### config.mk
export PLATFORM = asap7
export DESIGN_NAME = adc_lane_rx
export DESIGN_NICKNAME = d
export VERILOG_FILES = /design/src/rtl/adc_lane_rx.sv
export SDC_FILE = /design/constraint.sdc
export NUM_CORES = 1
export LEC_CHECK = 0
export ABC_AREA = 1
export BUFFER_PORTS_ARGS = -buffer_cell BUFx2_ASAP7_75t_R
export CORE_MARGIN = 1.2
export CORE_UTILIZATION = 63
export CORNER = BC
export DETAILED_ROUTE_END_ITERATION = 6
export HOLD_SLACK_MARGIN = 10.0
export PLACE_DENSITY = 0.83
export SLEW_MARGIN = 20
export SYNTH_ARGS = -nofsm -noshare
export SYNTH_HDL_FRONTEND = slang
export SYNTH_SLANG_ARGS = --single-unit
### constraint.sdc
# times in ps, capacitances in fF
create_clock -name clk -period 430 [get_ports clk]
set_input_delay 129 -clock clk [delete_from_list [all_inputs] [get_ports clk]]
set_output_delay 129 -clock clk [all_outputs]
set_load 1 [all_outputs]
### src/rtl/adc_lane_rx.sv
// Capture path for the 8-way interleaved SAR ADC: offset-binary to two's complement,
// per-lane offset removal with saturation, output FIFO and background mean calibration.
module adc_lane_rx #(
    parameter int WAYS       = 8,
    parameter int BITS       = 9,
    parameter int FIFO_DEPTH = 4,
    parameter int AVG_LOG2   = 8
) (
    input  logic                     clk,
    input  logic                     rst_n,
    input  logic                     en,
    input  logic [WAYS*BITS-1:0]     adc_data_in,
    input  logic                     offs_wr,
    input  logic [$clog2(WAYS)-1:0]  offs_lane,
    input  logic [BITS-1:0]          offs_val,
    input  logic                     cal_start,
    output logic                     cal_busy,
    output logic                     cal_done,
    output logic [WAYS*BITS-1:0]     out_data,
    output logic                     out_valid,
    input  logic                     out_ready,
    output logic                     ovf,
    input  logic                     clr_ovf
);
    localparam int VW = WAYS * BITS;
    localparam int AW = BITS + AVG_LOG2;
    localparam int PW = (FIFO_DEPTH > 1) ? $clog2(FIFO_DEPTH) : 1;
    localparam int CW = $clog2(FIFO_DEPTH + 1);
    localparam logic signed [BITS:0]   SAT_MAX   = {2'b00, {(BITS-1){1'b1}}};
    localparam logic signed [BITS:0]   SAT_MIN   = {2'b11, {(BITS-1){1'b0}}};
    localparam logic [BITS-1:0]        SAT_MAX_W = {1'b0, {(BITS-1){1'b1}}};
    localparam logic [BITS-1:0]        SAT_MIN_W = {1'b1, {(BITS-1){1'b0}}};

    typedef enum logic [1:0] {ST_IDLE, ST_ACC, ST_LOAD} cal_state_t;

    cal_state_t              state_q, state_d;
    logic [AVG_LOG2-1:0]     cnt_q, cnt_d;
    logic signed [AW-1:0]    acc_q [WAYS];
    logic signed [AW-1:0]    acc_d [WAYS];
    logic signed [BITS-1:0]  offset_q [WAYS];
    logic signed [BITS-1:0]  offset_d [WAYS];
    logic                    cal_done_q, cal_done_d;

    logic [VW-1:0]           s1_data_q, s1_data_d;
    logic                    s1_valid_q, s1_valid_d;

    logic [VW-1:0]           fifo_mem_q [FIFO_DEPTH];
    logic [PW-1:0]           wr_ptr_q, wr_ptr_d, rd_ptr_q, rd_ptr_d;
    logic [CW-1:0]           count_q, count_d;
    logic                    ovf_q, ovf_d;
    logic                    push, pop;

    logic signed [BITS-1:0]  conv [WAYS];
    logic [VW-1:0]           corr_vec;

    // Per-lane datapath: flip the MSB, subtract offset one bit wider, clamp.
    for (genvar gi = 0; gi < WAYS; gi++) begin : g_lane
        logic signed [BITS:0] diff;
        assign conv[gi] = {~adc_data_in[gi*BITS+BITS-1], adc_data_in[gi*BITS +: BITS-1]};
        assign diff     = {conv[gi][BITS-1], conv[gi]} - {offset_q[gi][BITS-1], offset_q[gi]};
        assign corr_vec[gi*BITS +: BITS] = (diff > SAT_MAX) ? SAT_MAX_W :
                                           (diff < SAT_MIN) ? SAT_MIN_W : diff[BITS-1:0];
    end

    always_comb begin
        state_d    = state_q;
        cnt_d      = cnt_q;
        acc_d      = acc_q;
        offset_d   = offset_q;
        cal_done_d = 1'b0;
        if (offs_wr) begin
            offset_d[offs_lane] = offs_val;
        end
        case (state_q)
            ST_IDLE: begin
                if (cal_start && en) begin
                    state_d = ST_ACC;
                    cnt_d   = '0;
                    for (int i = 0; i < WAYS; i++) acc_d[i] = '0;
                end
            end
            ST_ACC: begin
                if (!en) begin
                    state_d = ST_IDLE;
                end else begin
                    for (int i = 0; i < WAYS; i++) begin
                        acc_d[i] = acc_q[i] + {{AVG_LOG2{conv[i][BITS-1]}}, conv[i]};
                    end
                    cnt_d = cnt_q + AVG_LOG2'(1);
                    if (&cnt_q) state_d = ST_LOAD;
                end
            end
            ST_LOAD: begin
                // Taking the upper bits of the sum is an arithmetic shift (floor).
                for (int i = 0; i < WAYS; i++) offset_d[i] = acc_q[i][AW-1:AVG_LOG2];
                cal_done_d = 1'b1;
                state_d    = ST_IDLE;
            end
            default: state_d = ST_IDLE;
        endcase
    end

    always_comb begin
        s1_valid_d = en;
        s1_data_d  = en ? corr_vec : s1_data_q;

        pop  = (count_q != '0) && out_ready;
        push = s1_valid_q && ((count_q != CW'(FIFO_DEPTH)) || pop);

        wr_ptr_d = wr_ptr_q;
        rd_ptr_d = rd_ptr_q;
        count_d  = count_q;
        if (push) wr_ptr_d = (wr_ptr_q == PW'(FIFO_DEPTH-1)) ? '0 : wr_ptr_q + PW'(1);
        if (pop)  rd_ptr_d = (rd_ptr_q == PW'(FIFO_DEPTH-1)) ? '0 : rd_ptr_q + PW'(1);
        case ({push, pop})
            2'b10:   count_d = count_q + CW'(1);
            2'b01:   count_d = count_q - CW'(1);
            default: count_d = count_q;
        endcase

        if (s1_valid_q && !push) ovf_d = 1'b1;
        else if (clr_ovf)        ovf_d = 1'b0;
        else                     ovf_d = ovf_q;
    end

    always_ff @(posedge clk or negedge rst_n) begin
        if (!rst_n) begin
            state_q    <= ST_IDLE;
            cnt_q      <= '0;
            cal_done_q <= 1'b0;
            for (int i = 0; i < WAYS; i++) begin
                acc_q[i]    <= '0;
                offset_q[i] <= '0;
            end
            s1_data_q  <= '0;
            s1_valid_q <= 1'b0;
            wr_ptr_q   <= '0;
            rd_ptr_q   <= '0;
            count_q    <= '0;
            ovf_q      <= 1'b0;
        end else begin
            state_q    <= state_d;
            cnt_q      <= cnt_d;
            cal_done_q <= cal_done_d;
            acc_q      <= acc_d;
            offset_q   <= offset_d;
            s1_data_q  <= s1_data_d;
            s1_valid_q <= s1_valid_d;
            wr_ptr_q   <= wr_ptr_d;
            rd_ptr_q   <= rd_ptr_d;
            count_q    <= count_d;
            ovf_q      <= ovf_d;
        end
    end

    // Storage needs no reset: the pointers and count define what is live.
    always_ff @(posedge clk) begin
        if (push) fifo_mem_q[wr_ptr_q] <= s1_data_q;
    end

    assign out_valid = (count_q != '0);
    assign out_data  = out_valid ? fifo_mem_q[rd_ptr_q] : '0;
    assign ovf       = ovf_q;
    assign cal_busy  = (state_q != ST_IDLE);
    assign cal_done  = cal_done_q;

endmodule

==> results.toml, run 1 <==
[synth]
synth_xor_area_frac = 0.0486
netlist-cell-type-count = 39
synth_area_leaders = "DFFASRHQNx1 (21%), DFFHQNx1 (16%), NAND2x1 (9.8%), OA21x2 (7.4%), AO21x1 (6.7%)"
synth_common_cells = "NAND2x1 (609), INVx1 (558), AO21x1 (416), OA21x2 (392), DFFASRHQNx1 (300)"
synthSimpleGateAreaFrac = 0.193
synth_top_area_frac = 0.210
yosysTopAreaCell = "DFFASRHQNx1"
synth_most_common_cell = "NAND2x1"
synth_compound_area_frac = 0.301
synthFlopType = "DFFASRHQNx1"
ys_ff_latch = 588
async_flop_share = 0.510
synth_comb_area_leader = "compound AO/OA/AOI/OAI gates"
synthAdderAreaFrac = 0.0147
synth_warnings = 1
synthCells = 4244
netlist_area_um2 = 542
avgSynthCellArea_um2 = 0.128
synth-seq-area-share = 0.365

[critical_path]
setup.worst_path.class = "reg -> out"
crit_path_end_kind = "output port"
crit_arrival_ps = 296
path_max_fanout = 47
worstSetupStartpointType = "register"
required_ps = 301

[grt]
grt_start_max_net_pins = 145
grtUsageTotal = 0.129
grt_pass1_wl_mm = 17.3
first_global_vias = 33984
overflow = 0

[run_status]
status = "finished, final reports clean"

[timing]
setup_viol = 0
rsz0062_at_grt = "no"
max_slew_margin = 0.359
tightestPinTransition_ps = 205
final.setup_skew_ps = 12.1
finalCritPeriodShare = 0.988
slew_viol_final = 0
max_freq_mhz = 2350
setup_tns_ps = 0
min_period_ps = 425
finalHoldViolCount = 0

[floorplanning]
core-area_um2 = 853
boundaryPins = 167
rows = 108
start_util = 0.635
dieArea_um2 = 1010
die_h_um = 31.7
die_w_um = 31.7

[clocking]
cts-root-buf = "BUFx8"
holdBufCountCts = 0
cts_tree = "done"
clk_pin_slew_worst_paths_ps = 15
cts_made_buffers = 30
clkSinkCount = 588
insertion_delay_ps = 84
h-tree-depth = 1
cts_max_path_buffers = 3

[placed_design]
dp.cells = 4830
portBuffers = 166
dpl.hpwl_mm = 7.84
gp_congestion = 0.587

[power]
internal_power_mw = 7.22
p_seq_frac = 0.327
power.clock.fraction = 0.124
netSwitchingPower_mw = 4.89
power_density_nw_per_um2 = 21000
combPwrFrac = 0.549
irDropWorstVdd_mv = 7.22
p_leak_nw = 316
switching_share = 0.404

[routing]
vias_per_cell = 7.76
m4_wirelength_mm = 1.34
dr_wl_m3_mm = 5.29
drtPass1Iterations = 6
post-route-drc-count = 0
drt_iter0_drc = 1021
ant_nets = 0
finalWirelength_mm = 11.0
drt-m2-wl_mm = 4.09
vias = 37905
routedWlPerCell_um = 2.25

[finish]
area_growth_pct = 6.55
stdcell_count = 4884
finalNetCount = 4714
fill_cells = 4586
diodes = 0
drive_above_1_share = 0.229
final_util = 0.676

[worst_hold_path]
min_path_type = "reg -> reg"

[run]
cap_violations = 0
## stage by stage
stage	setup WS (ps)	hold slack (ps)	area, um2	power (mW)
after CTS	6.36	39.9	577	12.1
after global routing	2.71	40.8	577	12.5
after global placement	4.89	39.1	565	10.5
final	4.95	40.3	577	12.1
after detailed placement	2.15	39.6	565	10.6
after floorplan	22.7	37.8	555	9.69
## power by group through the flow
stage	Sequential (mW)	Combinational [mW]	Clock (mW)
6_report	3.95	6.65	1.50
5_1_grt	4.00	6.95	1.57
4_1_cts	3.95	6.64	1.51
3_5_place_dp	4.01	6.61	0
3_3_place_gp	4.00	6.55	0
2_1_floorplan	3.93	5.76	0
## layout make-up
type	count	area [um2]	share of cell area
well taps	271	7.90	0.0137
inverters	565	24.9	0.0432
clock buffers	42	11.4	0.0198
clock inverters	12	1.20	0.00207
flip-flops and latches	588	198	0.343
multi-input cells	2882	302	0.523
repair buffers	224	19.0	0.0329
tie cells	300	13.1	0.0227
## sequential cells by signal, summed over array words and instances, names as in the netlist
register / cells
rd_ptr_q: 2
acc_q: 136
cal_done: 1
offset_q: 72
count_q: 3
s1_data_q: 72
cnt_q: 8
state_q: 2
fifo_mem_q: 288
ovf: 1
s1_valid_q: 1
wr_ptr_q: 2
## cells in the final DEF (no fill, tap or decap), drive strengths merged, types with 39 or more instances in the layout
| cell type | n |
|---|---|
| DFFASRHQN | 300 |
| BUF | 266 |
| XNOR2 | 66 |
| OR2 | 43 |
| AO221 | 72 |
| AOI22 | 47 |
| NOR2 | 224 |
| OA21 | 392 |
| INV | 576 |
| DFFHQN | 288 |
| AND2 | 147 |
| XOR2 | 98 |
| AO32 | 42 |
| TIEHI | 300 |
| AO21 | 416 |
| AND3 | 106 |
| AOI21 | 221 |
| AO22 | 39 |
| NAND2 | 614 |
| OAI21 | 249 |
## path summary, 6_finish.rpt
check                        startpoint       endpoint  slack, ps  cells past startpoint
max reg2reg                offset_q[45]  s1_data_q[22]         93                     13
max in group asynchronous         rst_n      acc_q[21]        268                      2
min in group asynchronous         rst_n  s1_data_q[10]         53                      1
min                           acc_q[41]      acc_q[41]         40                      1
max                         rd_ptr_q[0]    out_data[3]          5                      6
min reg2reg                   acc_q[41]      acc_q[41]         40                      1
## worst max-delay path: stages (launching register included)
cell and delay [ps]:
DFFASRHQNx1 53, INVx4 23, BUFx6f 38, AO21x1 21
AO21x1 17, AOI21x1 11, BUFx2 19
## cell families after synthesis
logic type,count (synthesis)
compound gates,1510
xor+xnor,164
buf+inv,773
simple gates,1165
fa+ha+maj,43
other cells,1
flops,588
## what timing repair did
action	4_1_cts	5_1_grt
setup buffers	0	0
endpoints found under the setup margin	0	19
resized for setup	0	3
## metal layers
metal / GRT usage / vias to the layer above / share of wire
M2: 0.326 / 20954 / 0.37
M5: 0.0196 / 4 / 0.024
M1: - / 14319 / -
M3: 0.263 / 2433 / 0.48
M7: 0 / - / 0
M4: 0.0236 / 195 / 0.12
M6: 0 / 0 / 0.00045
Note: power is estimated with default switching activity, not from simulation.
==> inputs of run 2 (changes only) <==
==> constraint.sdc (replaced) <==
# times in ps, capacitances in fF
create_clock -name clk -period 430 [get_ports clk]
set_input_delay 64.5 -clock clk [delete_from_list [all_inputs] [get_ports clk]]
set_output_delay 64.5 -clock clk [all_outputs]
set_load 1 [all_outputs]
==> results.toml, run 2 (synthesis gave the netlist of run 1 again) <==
[run_status]
status = "finished, final reports clean"

[finish]
regArea_um2 = 198
regMostFlops = "fifo_mem_q"
drive_above_1_share = 0.229
finalNetCount = 4707
final_common_cell = "NAND2x1"
layout_common_cells = "NAND2x1 (609), INVx1 (554), AO21x1 (416), OA21x2 (392)"
final_area_um2 = 579
diodes = 0
top_regs = "fifo_mem_q x288, acc_q x136"
fill_cells = 4622
multi_input_area_um2 = 302
stdcell_count = 4879
largest_reg_flops = 288
area_growth_pct = 6.90
final_util = 0.679

[clocking]
clkSinkCount = 588
cts_repair_resize_count = 0
h-tree-depth = 1
cts_tree = "done"
cts_setup_buffers = 0
cts_made_buffers = 31
cts-root-buf = "BUFx8"
clk_pin_slew_worst_paths_ps = 19
cts_max_path_buffers = 3
insertion_delay_ps = 80

[timing]
finalHoldViolCount = 0
min_period_ps = 386
final.setup_skew_ps = 8.94
max_freq_mhz = 2590
tightestPinTransition_ps = 295
finalCritPeriodShare = 0.898
slew_viol_final = 0
rsz0062_at_grt = "no"
setup_tns_ps = 0
setup_viol = 0
max_slew_margin = 0.0791

[power]
p_leak_nw = 317
combPwrFrac = 0.541
netSwitchingPower_mw = 4.92
switching_share = 0.401
p_seq_frac = 0.322
power.clock.fraction = 0.137
fin_total_pwr_mw = 12.3
internal_power_mw = 7.34
irDropWorstVdd_mv = 9.15
power_density_nw_per_um2 = 21200

[critical_path]
crit_arrival_ps = 322
crit_path_end_kind = "output port"
startpoint = "rd_ptr_q[0]"
worstSetupStartpointType = "register"
required_ps = 366
reg2reg_from = "offset_q[63]"
setup.worst_path.class = "reg -> out"
r2r_cells = 15
path_max_fanout = 144

[floorplanning]
core-area_um2 = 853
die_w_um = 31.7
rows = 108
die_h_um = 31.7
start_util = 0.635
boundaryPins = 167
dieArea_um2 = 1010

[routing]
vias = 38023
drt_iter0_drc = 823
drtPass1Iterations = 5
finalWirelength_mm = 11.1
routedWlPerCell_um = 2.28
vias_per_cell = 7.79
post-route-drc-count = 0
ant_nets = 0

[grt]
grt_most_used_layer = "M2"
m4_usage = 0.0244
grtUsageTotal = 0.130
grt_start_max_net_pins = 145
grt_pass1_wl_mm = 17.3
first_global_vias = 33541
use_m3 = 0.262
use_m2 = 0.329
overflow = 0

[placed_design]
dp.cells = 4807
gp_congestion = 0.588
dpl-instance-area_um2 = 563
dpl.hpwl_mm = 7.82
portBuffers = 166

[worst_hold_path]
min_from = "en"
min_path_type = "in -> reg"
holdPathStages = 2

[run]
cap_violations = 0
==> run 2: routing by layer <==
| metal | vias to the layer above | wire length (um) |
|---|---|---|
| M7 | - | 0 |
| M6 | 0 | 1 |
| M5 | 4 | 243 |
| M4 | 161 | 1380 |
| M3 | 2344 | 5320 |
| M2 | 21207 | 4200 |
| M1 | 14307 | - |
==> run 2: worst paths after layout <==
check / slack [ps] / to
max in group asynchronous: 289 / acc_q[23]
max reg2reg: 71 / s1_data_q[3]
min: 13 / s1_data_q[71]
min in group asynchronous: 25 / s1_data_q[16]
min reg2reg: 41 / acc_q[41]
max: 44 / out_data[13]
==> run 2: worst max-delay path, cell delays in order (launching register included) <==
cell         delay (ps)
DFFASRHQNx1          52
BUFx6f               43
AO21x1               39
AO21x1               19
AOI21x1               9
BUFx2                18
==> run 2: power groups by stage <==
| stage | clock (mW) | sequential (mW) | combinational (mW) |
|---|---|---|---|
| after floorplan | 0 | 3.93 | 5.76 |
| after global placement | 0 | 3.99 | 6.53 |
| after detailed placement | 0 | 4.01 | 6.58 |
| after CTS | 1.68 | 3.95 | 6.62 |
| after global routing | 1.73 | 3.99 | 6.93 |
| final | 1.67 | 3.95 | 6.64 |
==> run 2: timing repair <==
action                                  CTS  global route
endpoints found under the setup margin    0             0
endpoints found under the hold margin    70             0
hold buffers                             15             0
==> run 2: through the flow <==
stage                     hold WS (ps)  worst slack (ps)
after floorplan                   37.8              87.2
after CTS                         11.4              50.3
after detailed placement          39.2              47.3
after global placement            39.2              55.2
after global routing              11.6              41.0
final                             13.1              43.8
==> run 2: cell type report <==
class,count,area share
multi-input combinational,2882,0.521
sequential,588,0.341
inverter,565,0.0430
timing repair buffer,216,0.0316
clock buffer,43,0.0227
tie,300,0.0227
tap,271,0.0136
clock inverter,14,0.00363
==> inputs of run 3 (changes only) <==
Settings changed: CTS_BUF_LIST set to BUFx8_ASAP7_75t_R BUFx16f_ASAP7_75t_R.
==> results.toml, run 3 (synthesis gave the netlist of run 1 again) <==
[run_status]
status = "finished, final reports clean"

[floorplanning]
dieArea_um2 = 1010
boundaryPins = 167
core-area_um2 = 853
die_w_um = 31.7
die_h_um = 31.7
start_util = 0.635
rows = 108

[critical_path]
required_ps = 366
crit_arrival_ps = 317
worstSetupStartpointType = "register"
path_max_fanout = 144
setup.worst_path.class = "reg -> out"
crit_path_end_kind = "output port"

[finish]
stdcell_count = 4879
top_regs = "fifo_mem_q x288, acc_q x136"
drive_above_1_share = 0.228
largest_reg_flops = 288
area_growth_pct = 6.69
regMostFlops = "fifo_mem_q"
final_common_cell = "NAND2x1"
finalNetCount = 4707
fill_cells = 4629
layout_common_cells = "NAND2x1 (609), INVx1 (556), AO21x1 (416), OA21x2 (392)"
diodes = 0

[clocking]
h-tree-depth = 1
insertion_delay_ps = 81
cts_tree = "done"
cts_made_buffers = 31
cts-root-buf = "BUFx8"
cts_max_path_buffers = 3
clkSinkCount = 588
clk_pin_slew_worst_paths_ps = 15

[placed_design]
gp_congestion = 0.588
dp.cells = 4807
dpl.hpwl_mm = 7.82
portBuffers = 166

[worst_hold_path]
min_path_type = "in -> reg"

[grt]
overflow = 0
grt_pass1_wl_mm = 17.3
grt_start_max_net_pins = 145
first_global_vias = 33487
grtUsageTotal = 0.130

[timing]
min_period_ps = 381
setup_viol = 0
rsz0062_at_grt = "no"
max_slew_margin = 0.0703
finalCritPeriodShare = 0.887
final.setup_skew_ps = 9.63
tightestPinTransition_ps = 297
finalHoldViolCount = 0
setup_tns_ps = 0
max_freq_mhz = 2620
slew_viol_final = 0

[power]
power_density_nw_per_um2 = 21000
switching_share = 0.404
p_leak_nw = 316
combPwrFrac = 0.546
irDropWorstVdd_mv = 9.09
internal_power_mw = 7.24
netSwitchingPower_mw = 4.91
power.clock.fraction = 0.129
p_seq_frac = 0.325

[routing]
vias = 38005
post-route-drc-count = 0
vias_per_cell = 7.79
drtPass1Iterations = 4
ant_nets = 0
drt_iter0_drc = 838
finalWirelength_mm = 11.1
routedWlPerCell_um = 2.28

[run]
cap_violations = 0
-- run 3: cell count changes in the layout (fill, tap and decap cells not counted), sizes merged --
| cell | before | now |
|---|---|---|
| BUF | 259 | 255 |
| INV | 575 | 579 |
-- run 3: final cells by class --
| type | count | area, um2 | area share |
|---|---|---|---|
| clock buffers | 39 | 11.8 | 0.0204 |
| clock inverters | 18 | 2.30 | 0.00399 |
| inverters | 565 | 24.9 | 0.0431 |
| multi-input cells | 2882 | 302 | 0.522 |
| flip-flops and latches | 588 | 198 | 0.342 |
| well taps | 271 | 7.90 | 0.0137 |
| tie cells | 300 | 13.1 | 0.0227 |
| repair buffers | 216 | 18.3 | 0.0317 |
-- run 3: final timing paths --
| check | slack [ps] | start | cells past startpoint | end |
|---|---|---|---|---|
| worst min-delay path | 16 | en | 3 | s1_data_q[69] |
| min in group asynchronous | 25 | rst_n | 3 | s1_data_q[16] |
| worst max register to register | 72 | offset_q[0] | 14 | s1_data_q[66] |
| worst min register to register | 41 | acc_q[41] | 1 | acc_q[41] |
| worst max-delay path | 49 | rd_ptr_q[0] | 5 | out_data[13] |
| max in group asynchronous | 289 | rst_n | 4 | acc_q[2] |
-- run 3: per-layer routing --
metal  vias to the layer above  global-route usage  routed length (um)
M1                       14307                   -                   -
M2                       21124               0.328                4160
M3                        2402               0.261                5310
M4                         170              0.0246                1400
M5                           2              0.0185                 241
M6                           0                   0                   0
M7                           -                   0                   0
-- run 3: power by group through the flow --
stage / clock network (mW) / logic, mW / registers [mW]
detailed placement: 0 / 6.58 / 4.01
global placement: 0 / 6.53 / 3.99
floorplan: 0 / 5.76 / 3.93
global route: 1.64 / 6.92 / 3.99
finish: 1.57 / 6.63 / 3.95
CTS: 1.58 / 6.61 / 3.95
-- run 3: per-stage QoR --
stage	setup WS [ps]	util	power, mW	hold slack (ps)	area (um2)
3_3_place_gp	55.2	0.659	10.5	39.2	563
3_5_place_dp	47.3	0.659	10.6	39.2	563
6_report	48.7	0.677	12.2	15.6	578
4_1_cts	50.6	0.677	12.1	11.6	578
2_1_floorplan	87.2	-	9.69	37.8	555
5_1_grt	41.4	0.677	12.6	12.6	578
-- run 3: timing repair --
| action | 4_1_cts | 5_1_grt |
|---|---|---|
| endpoints found under the hold margin | 68 | 0 |
| setup buffers | 0 | 0 |
| hold buffers | 15 | 0 |
| gates resized for setup | 0 | 0 |
-- run 3: critical path, stage by stage, from the launching register on --
cell and delay, ps:
DFFASRHQNx1 52, BUFx6f 43, AO21x1 38, AO21x1 19, AOI21x1 9, BUFx2 18
